$ cat src/rtl/simon_round_engine.sv
// Iterative Simon 64/128 and 128/128 encryptor.
// One round per clock, round keys read by index from the key expander.
module simon_round_engine #(
  parameter int SIMON_MAX_ROUNDS     = 68,
  parameter int SIMON_MAX_WORD_WIDTH = 64,
  parameter int SIMON_BLOCK_WIDTH    = 128
) (
  input  logic                               ck,
  input  logic                               nrst,
  input  logic                               mode,
  input  logic                               kexp_valid,
  output logic [$clog2(SIMON_MAX_ROUNDS)-1:0] rk_idx,
  input  logic [SIMON_MAX_WORD_WIDTH-1:0]    rk,
  input  logic [SIMON_BLOCK_WIDTH-1:0]       pt,
  input  logic                               pt_valid,
  output logic                               pt_ready,
  output logic [SIMON_BLOCK_WIDTH-1:0]       ct,
  output logic                               ct_valid,
  input  logic                               ct_ready
);

  localparam int WW  = SIMON_MAX_WORD_WIDTH;
  localparam int HW  = WW / 2;
  localparam int BW  = SIMON_BLOCK_WIDTH;
  localparam int IW  = $clog2(SIMON_MAX_ROUNDS);
  localparam int R64 = 44;

  typedef enum logic [1:0] {
    S_IDLE,
    S_RUN,
    S_DONE
  } state_t;

  state_t        r_state;
  state_t        w_state_nx;
  logic          r_mode;
  logic          w_mode_nx;
  logic [IW-1:0] r_cnt;
  logic [IW-1:0] w_cnt_nx;
  logic [WW-1:0] r_x;
  logic [WW-1:0] r_y;
  logic [WW-1:0] w_x_nx;
  logic [WW-1:0] w_y_nx;
  logic [WW-1:0] w_x_rnd;
  logic [IW-1:0] w_last;
  logic          w_accept;

  function automatic logic [WW-1:0] f_full(
    input logic [WW-1:0] a
  );
    return ({a[WW-2:0], a[WW-1]}
          & {a[WW-9:0], a[WW-1:WW-8]})
          ^ {a[WW-3:0], a[WW-1:WW-2]};
  endfunction

  function automatic logic [HW-1:0] f_half(
    input logic [HW-1:0] a
  );
    return ({a[HW-2:0], a[HW-1]}
          & {a[HW-9:0], a[HW-1:HW-8]})
          ^ {a[HW-3:0], a[HW-1:HW-2]};
  endfunction

  assign w_accept = (r_state == S_IDLE)
                  & kexp_valid & pt_valid;
  assign w_last   = r_mode
                  ? IW'(SIMON_MAX_ROUNDS - 1)
                  : IW'(R64 - 1);

  // 64/128 keeps the upper half of each word at zero
  assign w_x_rnd = r_mode
    ? (r_y ^ f_full(r_x) ^ rk)
    : {{HW{1'b0}},
       r_y[HW-1:0] ^ f_half(r_x[HW-1:0]) ^ rk[HW-1:0]};

  always_comb begin
    w_state_nx = r_state;
    w_mode_nx  = r_mode;
    w_cnt_nx   = r_cnt;
    w_x_nx     = r_x;
    w_y_nx     = r_y;
    unique case (r_state)
      S_IDLE: begin
        if (w_accept) begin
          w_state_nx = S_RUN;
          w_mode_nx  = mode;
          w_cnt_nx   = '0;
          if (mode) begin
            w_x_nx = pt[BW-1:WW];
            w_y_nx = pt[WW-1:0];
          end else begin
            w_x_nx = {{HW{1'b0}}, pt[WW-1:HW]};
            w_y_nx = {{HW{1'b0}}, pt[HW-1:0]};
          end
        end
      end
      S_RUN: begin
        if (!kexp_valid) begin
          w_state_nx = S_IDLE;
          w_cnt_nx   = '0;
        end else begin
          w_x_nx = w_x_rnd;
          w_y_nx = r_x;
          if (r_cnt == w_last) begin
            w_state_nx = S_DONE;
            w_cnt_nx   = '0;
          end else begin
            w_cnt_nx = r_cnt + IW'(1);
          end
        end
      end
      S_DONE: begin
        if (ct_ready) w_state_nx = S_IDLE;
      end
      default: w_state_nx = S_IDLE;
    endcase
  end

  always_ff @(posedge ck) begin
    if (!nrst) begin
      r_state <= S_IDLE;
      r_mode  <= 1'b0;
      r_cnt   <= '0;
      r_x     <= '0;
      r_y     <= '0;
    end else begin
      r_state <= w_state_nx;
      r_mode  <= w_mode_nx;
      r_cnt   <= w_cnt_nx;
      r_x     <= w_x_nx;
      r_y     <= w_y_nx;
    end
  end

  assign rk_idx   = r_cnt;
  assign pt_ready = (r_state == S_IDLE) & kexp_valid;
  assign ct_valid = (r_state == S_DONE);
  assign ct = r_mode
    ? {r_x, r_y}
    : {{(BW-WW){1'b0}}, r_x[HW-1:0], r_y[HW-1:0]};

endmodule

$ cat config.mk
export PLATFORM = asap7
export DESIGN_NAME = simon_round_engine
export DESIGN_NICKNAME = d
export VERILOG_FILES = /design/src/rtl/simon_round_engine.sv
export SDC_FILE = /design/constraint.sdc
export NUM_CORES = 1
export LEC_CHECK = 0
export BUFFER_PORTS_ARGS = -buffer_cell BUFx4_ASAP7_75t_R
export CAP_MARGIN = 20
export CORE_MARGIN = 1
export CORE_UTILIZATION = 55
export CORNER = BC
export CTS_BUF_LIST = BUFx2_ASAP7_75t_R
export DETAILED_ROUTE_END_ITERATION = 12
export GPL_TIMING_DRIVEN = 0
export PLACE_DENSITY = 0.93
export SYNTH_ARGS = -nofsm -noshare
export SYNTH_HDL_FRONTEND = slang
export SYNTH_SLANG_ARGS = --single-unit
$ cat constraint.sdc
# times in ps, capacitances in fF
create_clock -name ck -period 330 [get_ports ck]
set_input_delay 82.5 -clock ck [delete_from_list [all_inputs] [get_ports ck]]
set_output_delay 82.5 -clock ck [all_outputs]
set_load 0.5 [all_outputs]
==> results of run 1 <==
## area by class of cell
cell class | count | area [um2] | area share
Clock inverter | 14 | 2.06 | 0.0102
Tap cell | 124 | 3.62 | 0.0180
Multi-Input combinational cell | 880 | 101 | 0.502
Inverter | 135 | 5.95 | 0.0296
Clock buffer | 18 | 1.31 | 0.00653
Sequential cell | 138 | 40.2 | 0.200
Timing Repair Buffer | 334 | 34.1 | 0.170
Buffer | 152 | 12.9 | 0.0640
## state kept, by name, indices dropped and copies added, names as in the netlist
register,count
r_mode,1
r_state,2
r_x,64
r_y,64
rk_idx,7
## kinds of logic after synthesis
group,count (synthesis),share of synthesized area
buf+inv,288,0.118
compound gates,348,0.251
flops,138,0.252
xor+xnor,193,0.194
simple gates,339,0.186
## power by group
| part | internal (mW) | leakage, nW | switching [mW] | total [mW] |
|---|---|---|---|---|
| registers | 0.693 | 22.4 | 0.0589 | 0.751 |
| clock network | 0.111 | 1.91 | 0.294 | 0.404 |
| logic | 0.532 | 116 | 0.317 | 0.850 |
| total | 1.34 | 140 | 0.670 | 2.01 |
## cell usage in the layout, fill, tap and decap left out, types with 2 or more instances in the layout
cell,Yosys,routed
BUFx4,0,334
XNOR2x2,191,191
DFFHQNx1,138,138
OA211x2,136,136
INVx1,132,132
BUFx2,111,126
AO21x1,94,94
NAND2x1,75,75
NOR2x1,68,68
AND3x1,62,62
OR2x2,62,62
OA21x2,38,38
AND2x2,35,35
OR3x1,35,35
AO221x1,33,33
AOI211x1,33,33
BUFx4f,17,19
BUFx3,15,15
BUFx6f,10,10
AO32x1,7,7
OAI21x1,5,5
INVx2,3,4
INVx4,0,4
INVx6,0,3
XOR2x2,2,2
INVx5,0,2
CKINVDCx6p67,0,2
## worst register-to-register path: cells and delay by family, from the launching register on
family	cells	stage delay [ps]
buffers and inverters	4	84
DFF	1	60
AOI/OAI and AO/OA	2	42
and+or+nand+nor	1	16
## cell usage after synthesis, drive strengths merged
master,count
AO21,94
AO32,7
AOI21,1
AND2,35
OA211,136
DFFHQN,138
OR5,1
INV,135
NOR2,68
OAI21,5
AOI22,1
OR2,62
AND4,1
AO221,33
XNOR2,191
BUF,153
AND3,62
OR3,35
AOI211,33
NAND2,75
XOR2,2
OA21,38
## repair_timing
action	in CTS	in global routing
hold endpoints to repair	0	0
setup endpoints to repair	90	0
resized for setup	4	0
## metrics by stage
stage	power [mW]	setup WS [ps]	std cells	utilization
finish	2.01	7.03	1795	0.706
CTS	1.99	12.3	1795	0.706
detailed placement	1.61	50.7	1764	0.694
global route	2.04	0.332	1795	0.706
global placement	1.60	52.5	1764	0.694
floorplan	1.37	94.6	1306	-
## per-layer routing
metal | vias up | global-route usage | wire, um
M2 | 7291 | 0.343 | 1550
M3 | 1476 | 0.316 | 2280
M1 | 5045 | - | -
M6 | 2 | 0 | 0
M7 | - | 0 | 0
M5 | 6 | 0.0709 | 355
M4 | 269 | 0.0684 | 820
## worst max path at each step
stage / start / slack, ps / end
after floorplan: r_mode / 95 / ct[48]
after global placement: r_mode / 53 / ct[57]
after detailed placement: r_mode / 51 / ct[49]
after CTS: r_mode / 12 / ct[57]
after global routing: r_mode / 0.3 / ct[49]
final: r_mode / 7 / ct[57]
==> results.cfg, run 1 <==
[grt]
grt_pass1_vias = 12800
grt.overflow.total = 0
grtUsageTotal = 0.163
grt_pass1_wl_um = 7190
grt_max_degree = 20

[yosys]
synth_top_area_cell = DFFHQNx1
synth_area_per_cell_um2 = 0.122
synth-warning-count = 1
synth.net_count = 1504
syn-cell-area_um2 = 160
synthTopCellsByArea = DFFHQNx1, XNOR2x2, OA211x2
yosysTopAreaCellShare = 0.252
synthDistinctLibCells = 26
synthesis.instances = 1306
seq_area_frac_synth = 0.252
ys_ff_latch = 138

[critical_path]
worstPathMaxFanout = 19
slowest_delay_ps = 39
crit_slowest_cell = DFFHQNx1
critical_path.top_delay_family = buffers and inverters
reg2reg_depth = 7
timing.rr.start = r_state[0]
required_ps = 248
worst-path-stages = 6
cp-end-kind = output port
worstPathArrival_ps = 240
crit_type = reg -> out
rr_endpoint = r_y[20]
r2r_slack_ps = 113
cp-start-kind = register
path_cells = BUFx3 -> BUFx4f -> BUFx4f -> NAND2x1 -> OA21x2 -> BUFx4
cpMostUsedCell = BUFx4f
critPathBufInv = 4

[hold_path]
hold_end = r_y[3]
min_from = r_y[3]
hp-class = reg -> reg
min_path_cells = 1

[timing]
relSlewSlack = 0.817
rsz0062_at_grt = no
fin_skew_ps = 5.75
period_share = 0.979
finalHoldViolations = 0
worst_slew_pin_slew_ps = 58.5
fin_tns_setup_ps = 0
setup_violations = 0
fmax_ghz = 3.10
whs_ps = 42.4
drv_slew = 0
min_period_ps = 323

[routing]
wl_per_cell_um = 2.79
drt_iter0_drc = 462
ant_nets = 0
dr.pass1.iters = 6
vias = 14100
routed_wl_um = 5010
viasPerCell = 7.85
drc = 0

[cells_and_area]
nFillCells = 1393
areaGrowthSynthToFinish_pct = 25.7
final_area_um2 = 201
final_layout_size_suffix_gt1_frac = 0.589
final_net_count = 1856
antenna_cells = 0

[floorplan]
row_count = 62
die_area_um2 = 363
die_h_um = 19.1
start_util = 0.562
core-area_um2 = 285
num_io_pins = 335
die_w_um = 19.1

[run_status]
status = complete, no violations

[clock_tree]
h-tree-depth = 4
clockRootBuffer = BUFx2
numClockSinks = 138
cts_buffer_depth = 2
holdBufCountCts = 0
clkTransAtPathRegs_ps = 35
cts_tree = built
numCtsBuffers = 17
cts_setup_buffers = 0
clk_latency_ps = 65

[pwr]
pwr_density_cell_mw_per_mm2 = 9980
leakagePower_nw = 140
ir_drop_uv = 3230

[flow_run]
max_cap_violations = 0

[place]
dp_hpwl_um = 4120
dpl-instance-area_um2 = 198
place_congestion = 0.655
place.port_buffers = 334
No activity file was read; power rests on OpenSTA's default activity.
==> inputs of run 2 (changes only) <==
--- a/config.mk
+++ b/config.mk
@@ -13,7 +13,7 @@
 export CTS_BUF_LIST = BUFx2_ASAP7_75t_R
 export DETAILED_ROUTE_END_ITERATION = 12
 export GPL_TIMING_DRIVEN = 0
-export PLACE_DENSITY = 0.93
+export PLACE_DENSITY_LB_ADDON = 0.2
 export SYNTH_ARGS = -nofsm -noshare
 export SYNTH_HDL_FRONTEND = slang
 export SYNTH_SLANG_ARGS = --single-unit
==> results.cfg, run 2 (synthesis gave the netlist of run 1 again) <==
[run_status]
status = complete, no violations

[pwr]
ir_drop_uv = 3530
power_mw = 1.98
leakagePower_nw = 140
pwr_density_cell_mw_per_mm2 = 9850

[timing]
period_share = 0.969
rsz0062_at_grt = no
fin_tns_setup_ps = 0
fin_skew_ps = 6.22
finalHoldViolations = 0
worst_slew_pin_slew_ps = 55.1
relSlewSlack = 0.828
setup_violations = 0
drv_slew = 0
fmax_ghz = 3.13
min_period_ps = 320

[routing]
drc = 0
drt_iter0_drc = 420
wl_m4_um = 782
wl_m3_um = 2220
dr.pass1.iters = 4
ant_nets = 0
viasPerCell = 7.65
m2Wirelength_um = 1640
routed_wl_um = 4960
wl_per_cell_um = 2.76
vias = 13700

[cells_and_area]
final_area_um2 = 201
nFillCells = 1591
final_common_cell = BUFx4
seq_area_um2 = 40.2
stdcell_count = 1794
final_util = 0.704
areaGrowthSynthToFinish_pct = 25.4
multi_input_area_um2 = 101
final_net_count = 1856
final_cell_mix = BUFx4, XNOR2x2, DFFHQNx1, OA211x2, INVx1
antenna_cells = 0
final_layout_size_suffix_gt1_frac = 0.589

[grt]
grt_pass1_vias = 12600
grt_pass1_wl_um = 7060
grtUsageTotal = 0.160
grt_max_degree = 20
grt.overflow.total = 0

[critical_path]
reg2reg_depth = 7
cp-start-kind = register
slowest_delay_ps = 41
rr_endpoint = r_y[23]
timing.rr.start = r_state[0]
r2r_slack_ps = 114
worstPathMaxFanout = 19
worstPathArrival_ps = 237
cpMostUsedCell = BUFx4f
path_cells = BUFx4f -> BUFx4f -> BUFx4f -> NAND2x1 -> OA21x2 -> BUFx4
crit_type = reg -> out
crit_slowest_cell = DFFHQNx1
required_ps = 248
cp-end-kind = output port

[hold_path]
min_from = r_y[3]
hold_end = r_y[3]
min_path_cells = 1
hp-class = reg -> reg

[floorplan]
die_area_um2 = 363
die_h_um = 19.1
core-area_um2 = 285
row_count = 62
num_io_pins = 335
die_w_um = 19.1
start_util = 0.562

[place]
place.port_buffers = 334
dp.cells = 1764
dp_hpwl_um = 4070
place_congestion = 0.652
dpl-instance-area_um2 = 198

[clock_tree]
clk_latency_ps = 66
clkTransAtPathRegs_ps = 35
h-tree-depth = 4
cts_buffer_depth = 2
cts_tree = built
clockRootBuffer = BUFx2
numCtsBuffers = 17
holdBufCountCts = 0
numClockSinks = 138

[flow_run]
max_cap_violations = 0
## run 2: changes by cell type in the layout (fill, tap and decap cells not counted), sizes merged
cell     previous run  this run
CKINVDC             3         2
## run 2: timing repair
action	4_1_cts	5_1_grt
setup buffers	0	0
gates resized for setup	4	1
cloned	0	0
pin swaps	0	0
setup endpoints to repair	90	7
## run 2: final cells by class
class	instances	area share
flip-flops and latches	138	0.201
multi-input cells	880	0.503
clock inverters	13	0.00785
inverters	135	0.0297
repair buffers	334	0.170
clock buffers	18	0.00654
plain buffers	152	0.0643
well taps	124	0.0180
## run 2: through the flow
| stage | hold WS [ps] | setup WS, ps |
|---|---|---|
| 6_report | 42.2 | 10.1 |
| 5_1_grt | 42.8 | 2.08 |
| 4_1_cts | 42.1 | 10.2 |
| 3_5_place_dp | 40.5 | 50.2 |
| 3_3_place_gp | 40.4 | 50.9 |
| 2_1_floorplan | 39.0 | 94.6 |
## run 2: worst max path at each step
stage          cells past startpoint  endpoint  startpoint  slack, ps
2_1_floorplan                      6    ct[48]      r_mode         95
3_3_place_gp                       7    ct[57]      r_mode         51
3_5_place_dp                       7    ct[57]      r_mode         50
4_1_cts                            6    ct[57]      r_mode         10
5_1_grt                            6    ct[57]      r_mode          2
6_report                           6    ct[57]      r_mode         10
## run 2: routing by layer
metal | up-vias | part of all wire | track usage
M7 | - | 0 | 0
M2 | 7174 | 0.33 | 0.344
M1 | 5044 | - | -
M4 | 246 | 0.16 | 0.0705
M3 | 1257 | 0.45 | 0.309
M6 | 4 | 0.00020 | 0
M5 | 7 | 0.063 | 0.0640
## run 2: report_power, final
group | switching (mW) | internal [mW]
combinational | 0.316 | 0.533
sequential | 0.0580 | 0.692
clock | 0.275 | 0.102
total | 0.649 | 1.33
## run 2: worst max-delay path, delay by kind of cell (launching register included)
family | cells | cell delay [ps]
AND/OR/NAND/NOR | 1 | 13
flip-flops | 1 | 41
AO/OA/AOI/OAI | 1 | 17
buffers and inverters | 4 | 92
==> inputs of run 3 (changes only) <==
--- a/config.mk
+++ b/config.mk
@@ -13,7 +13,7 @@
 export CTS_BUF_LIST = BUFx2_ASAP7_75t_R
 export DETAILED_ROUTE_END_ITERATION = 12
 export GPL_TIMING_DRIVEN = 0
-export PLACE_DENSITY_LB_ADDON = 0.2
+export PLACE_DENSITY = 0.94
 export SYNTH_ARGS = -nofsm -noshare
 export SYNTH_HDL_FRONTEND = slang
 export SYNTH_SLANG_ARGS = --single-unit
==> results.cfg, run 3 (synthesis gave the netlist of run 1 again) <==
[cells_and_area]
final_layout_size_suffix_gt1_frac = 0.589
final_util = 0.707
antenna_cells = 0
areaGrowthSynthToFinish_pct = 25.8
nFillCells = 1396
final_cell_mix = BUFx4, XNOR2x2, DFFHQNx1, OA211x2, INVx1
final_common_cell = BUFx4
final_net_count = 1856

[floorplan]
core-area_um2 = 285
die_area_um2 = 363
start_util = 0.562
num_io_pins = 335
die_h_um = 19.1
row_count = 62
die_w_um = 19.1

[routing]
wl_m4_um = 837
ant_nets = 0
m2Wirelength_um = 1540
routed_wl_um = 5000
wl_m3_um = 2290
vias = 14100
drt_iter0_drc = 357
viasPerCell = 7.86
dr.pass1.iters = 4
drc = 0
wl_per_cell_um = 2.78

[critical_path]
worstPathMaxFanout = 19
slowest_delay_ps = 40
cp-end-kind = output port
required_ps = 248
path_cells = BUFx3 -> BUFx4f -> BUFx4f -> NAND2x1 -> OA21x2 -> BUFx4
critical_path.top_delay_family = buffers and inverters
crit_type = reg -> out
cp-start-kind = register
crit_slowest_cell = DFFHQNx1
critPathBufInv = 4
worstPathArrival_ps = 238
cpMostUsedCell = BUFx4f

[timing]
drv_slew = 0
min_period_ps = 321
fmax_ghz = 3.12
setup_violations = 0
finalHoldViolations = 0
whs_ps = 43.2
relSlewSlack = 0.829
worst_slack_ps = 9.43
fin_tns_setup_ps = 0
fin_skew_ps = 6.30
rsz0062_at_grt = no
period_share = 0.971
worst_slew_pin_slew_ps = 54.8

[grt]
grt.overflow.total = 0
grt_pass1_vias = 12700
grt_pass1_wl_um = 7150
grt_max_degree = 20
grtUsageTotal = 0.162

[pwr]
clkPwrFrac = 0.202
leakagePower_nw = 140
pwr-share-seq = 0.375
combPwrFrac = 0.424
p_sw_frac = 0.332
p_switching_uw = 667
ir_drop_uv = 3680
pwr_density_cell_mw_per_mm2 = 9970
power_mw = 2.00
power.internal_mw = 1.34

[flow_run]
max_cap_violations = 0

[clock_tree]
numClockSinks = 138
cts_tree = built
clk_latency_ps = 66
holdBufCountCts = 0
clkTransAtPathRegs_ps = 36
h-tree-depth = 4
clockRootBuffer = BUFx2
cts_setup_buffers = 0
numCtsBuffers = 17
cts_buffer_depth = 2

[place]
dp_hpwl_um = 4120
place_ws_ps = 52.7
place_congestion = 0.651
place.port_buffers = 334

[run_status]
status = complete, no violations

[hold_path]
hp-class = reg -> reg
[run 3: changes by cell type in the layout (fill, tap and decap cells not counted), moves of 2 or more]
cell	change
BUFx3	+2
CKINVDCx5p33	+2
INVx2	-2
INVx3	-2
INVx6	+2
[run 3: worst register-to-register path, stage by stage (launching register included)]
cell and delay, ps:
DFFHQNx1 60, INVx2 16, NAND2x1 16, BUFx6f 22, BUFx4f 21, BUFx2 28
OA211x2 31, AOI211x1 11
[run 3: metal layers]
layer  global-route usage  part of all wire  vias to the layer above
M4                 0.0664              0.17                      265
M3                  0.319              0.46                     1462
M1                      -                 -                     5045
M2                  0.344              0.31                     7322
M7                      0           0.00060                        -
M5                 0.0628             0.064                        4
M6                      0           0.00020                        2
[run 3: final timing paths]
path	start	to	slack, ps	cells past startpoint
max	r_mode	ct[55]	9	6
min	r_y[2]	r_y[2]	43	1
max reg2reg	r_state[0]	r_y[24]	109	7
min reg2reg	r_y[2]	r_y[2]	43	1
[run 3: layout make-up]
| class | count | area (um2) | share of cell area |
|---|---|---|---|
| well taps | 124 | 3.62 | 0.0180 |
| flip-flops and latches | 138 | 40.2 | 0.200 |
| multi-input cells | 880 | 101 | 0.501 |
| repair buffers | 334 | 34.1 | 0.169 |
| clock buffers | 19 | 1.39 | 0.00688 |
| clock inverters | 13 | 2.17 | 0.0108 |
| plain buffers | 152 | 12.9 | 0.0640 |
| inverters | 135 | 5.95 | 0.0296 |
[run 3: power groups by stage]
| stage | Sequential, mW | Combinational [mW] | Clock, mW |
|---|---|---|---|
| final | 0.751 | 0.849 | 0.404 |
| after global routing | 0.754 | 0.869 | 0.415 |
| after CTS | 0.750 | 0.842 | 0.395 |
| after detailed placement | 0.774 | 0.839 | 0 |
| after global placement | 0.773 | 0.830 | 0 |
| after floorplan | 0.761 | 0.611 | 0 |
[run 3: stage by stage]
stage | cell area (um2) | instances
after floorplan | 160 | 1306
after global placement | 198 | 1764
after detailed placement | 198 | 1764
after CTS | 201 | 1795
after global routing | 201 | 1795
final | 201 | 1795
[run 3: repair_timing]
item                                   4_1_cts  5_1_grt
endpoints found under the hold margin        0        0
setup endpoints to repair                   90        0
gates resized for setup                      5        0
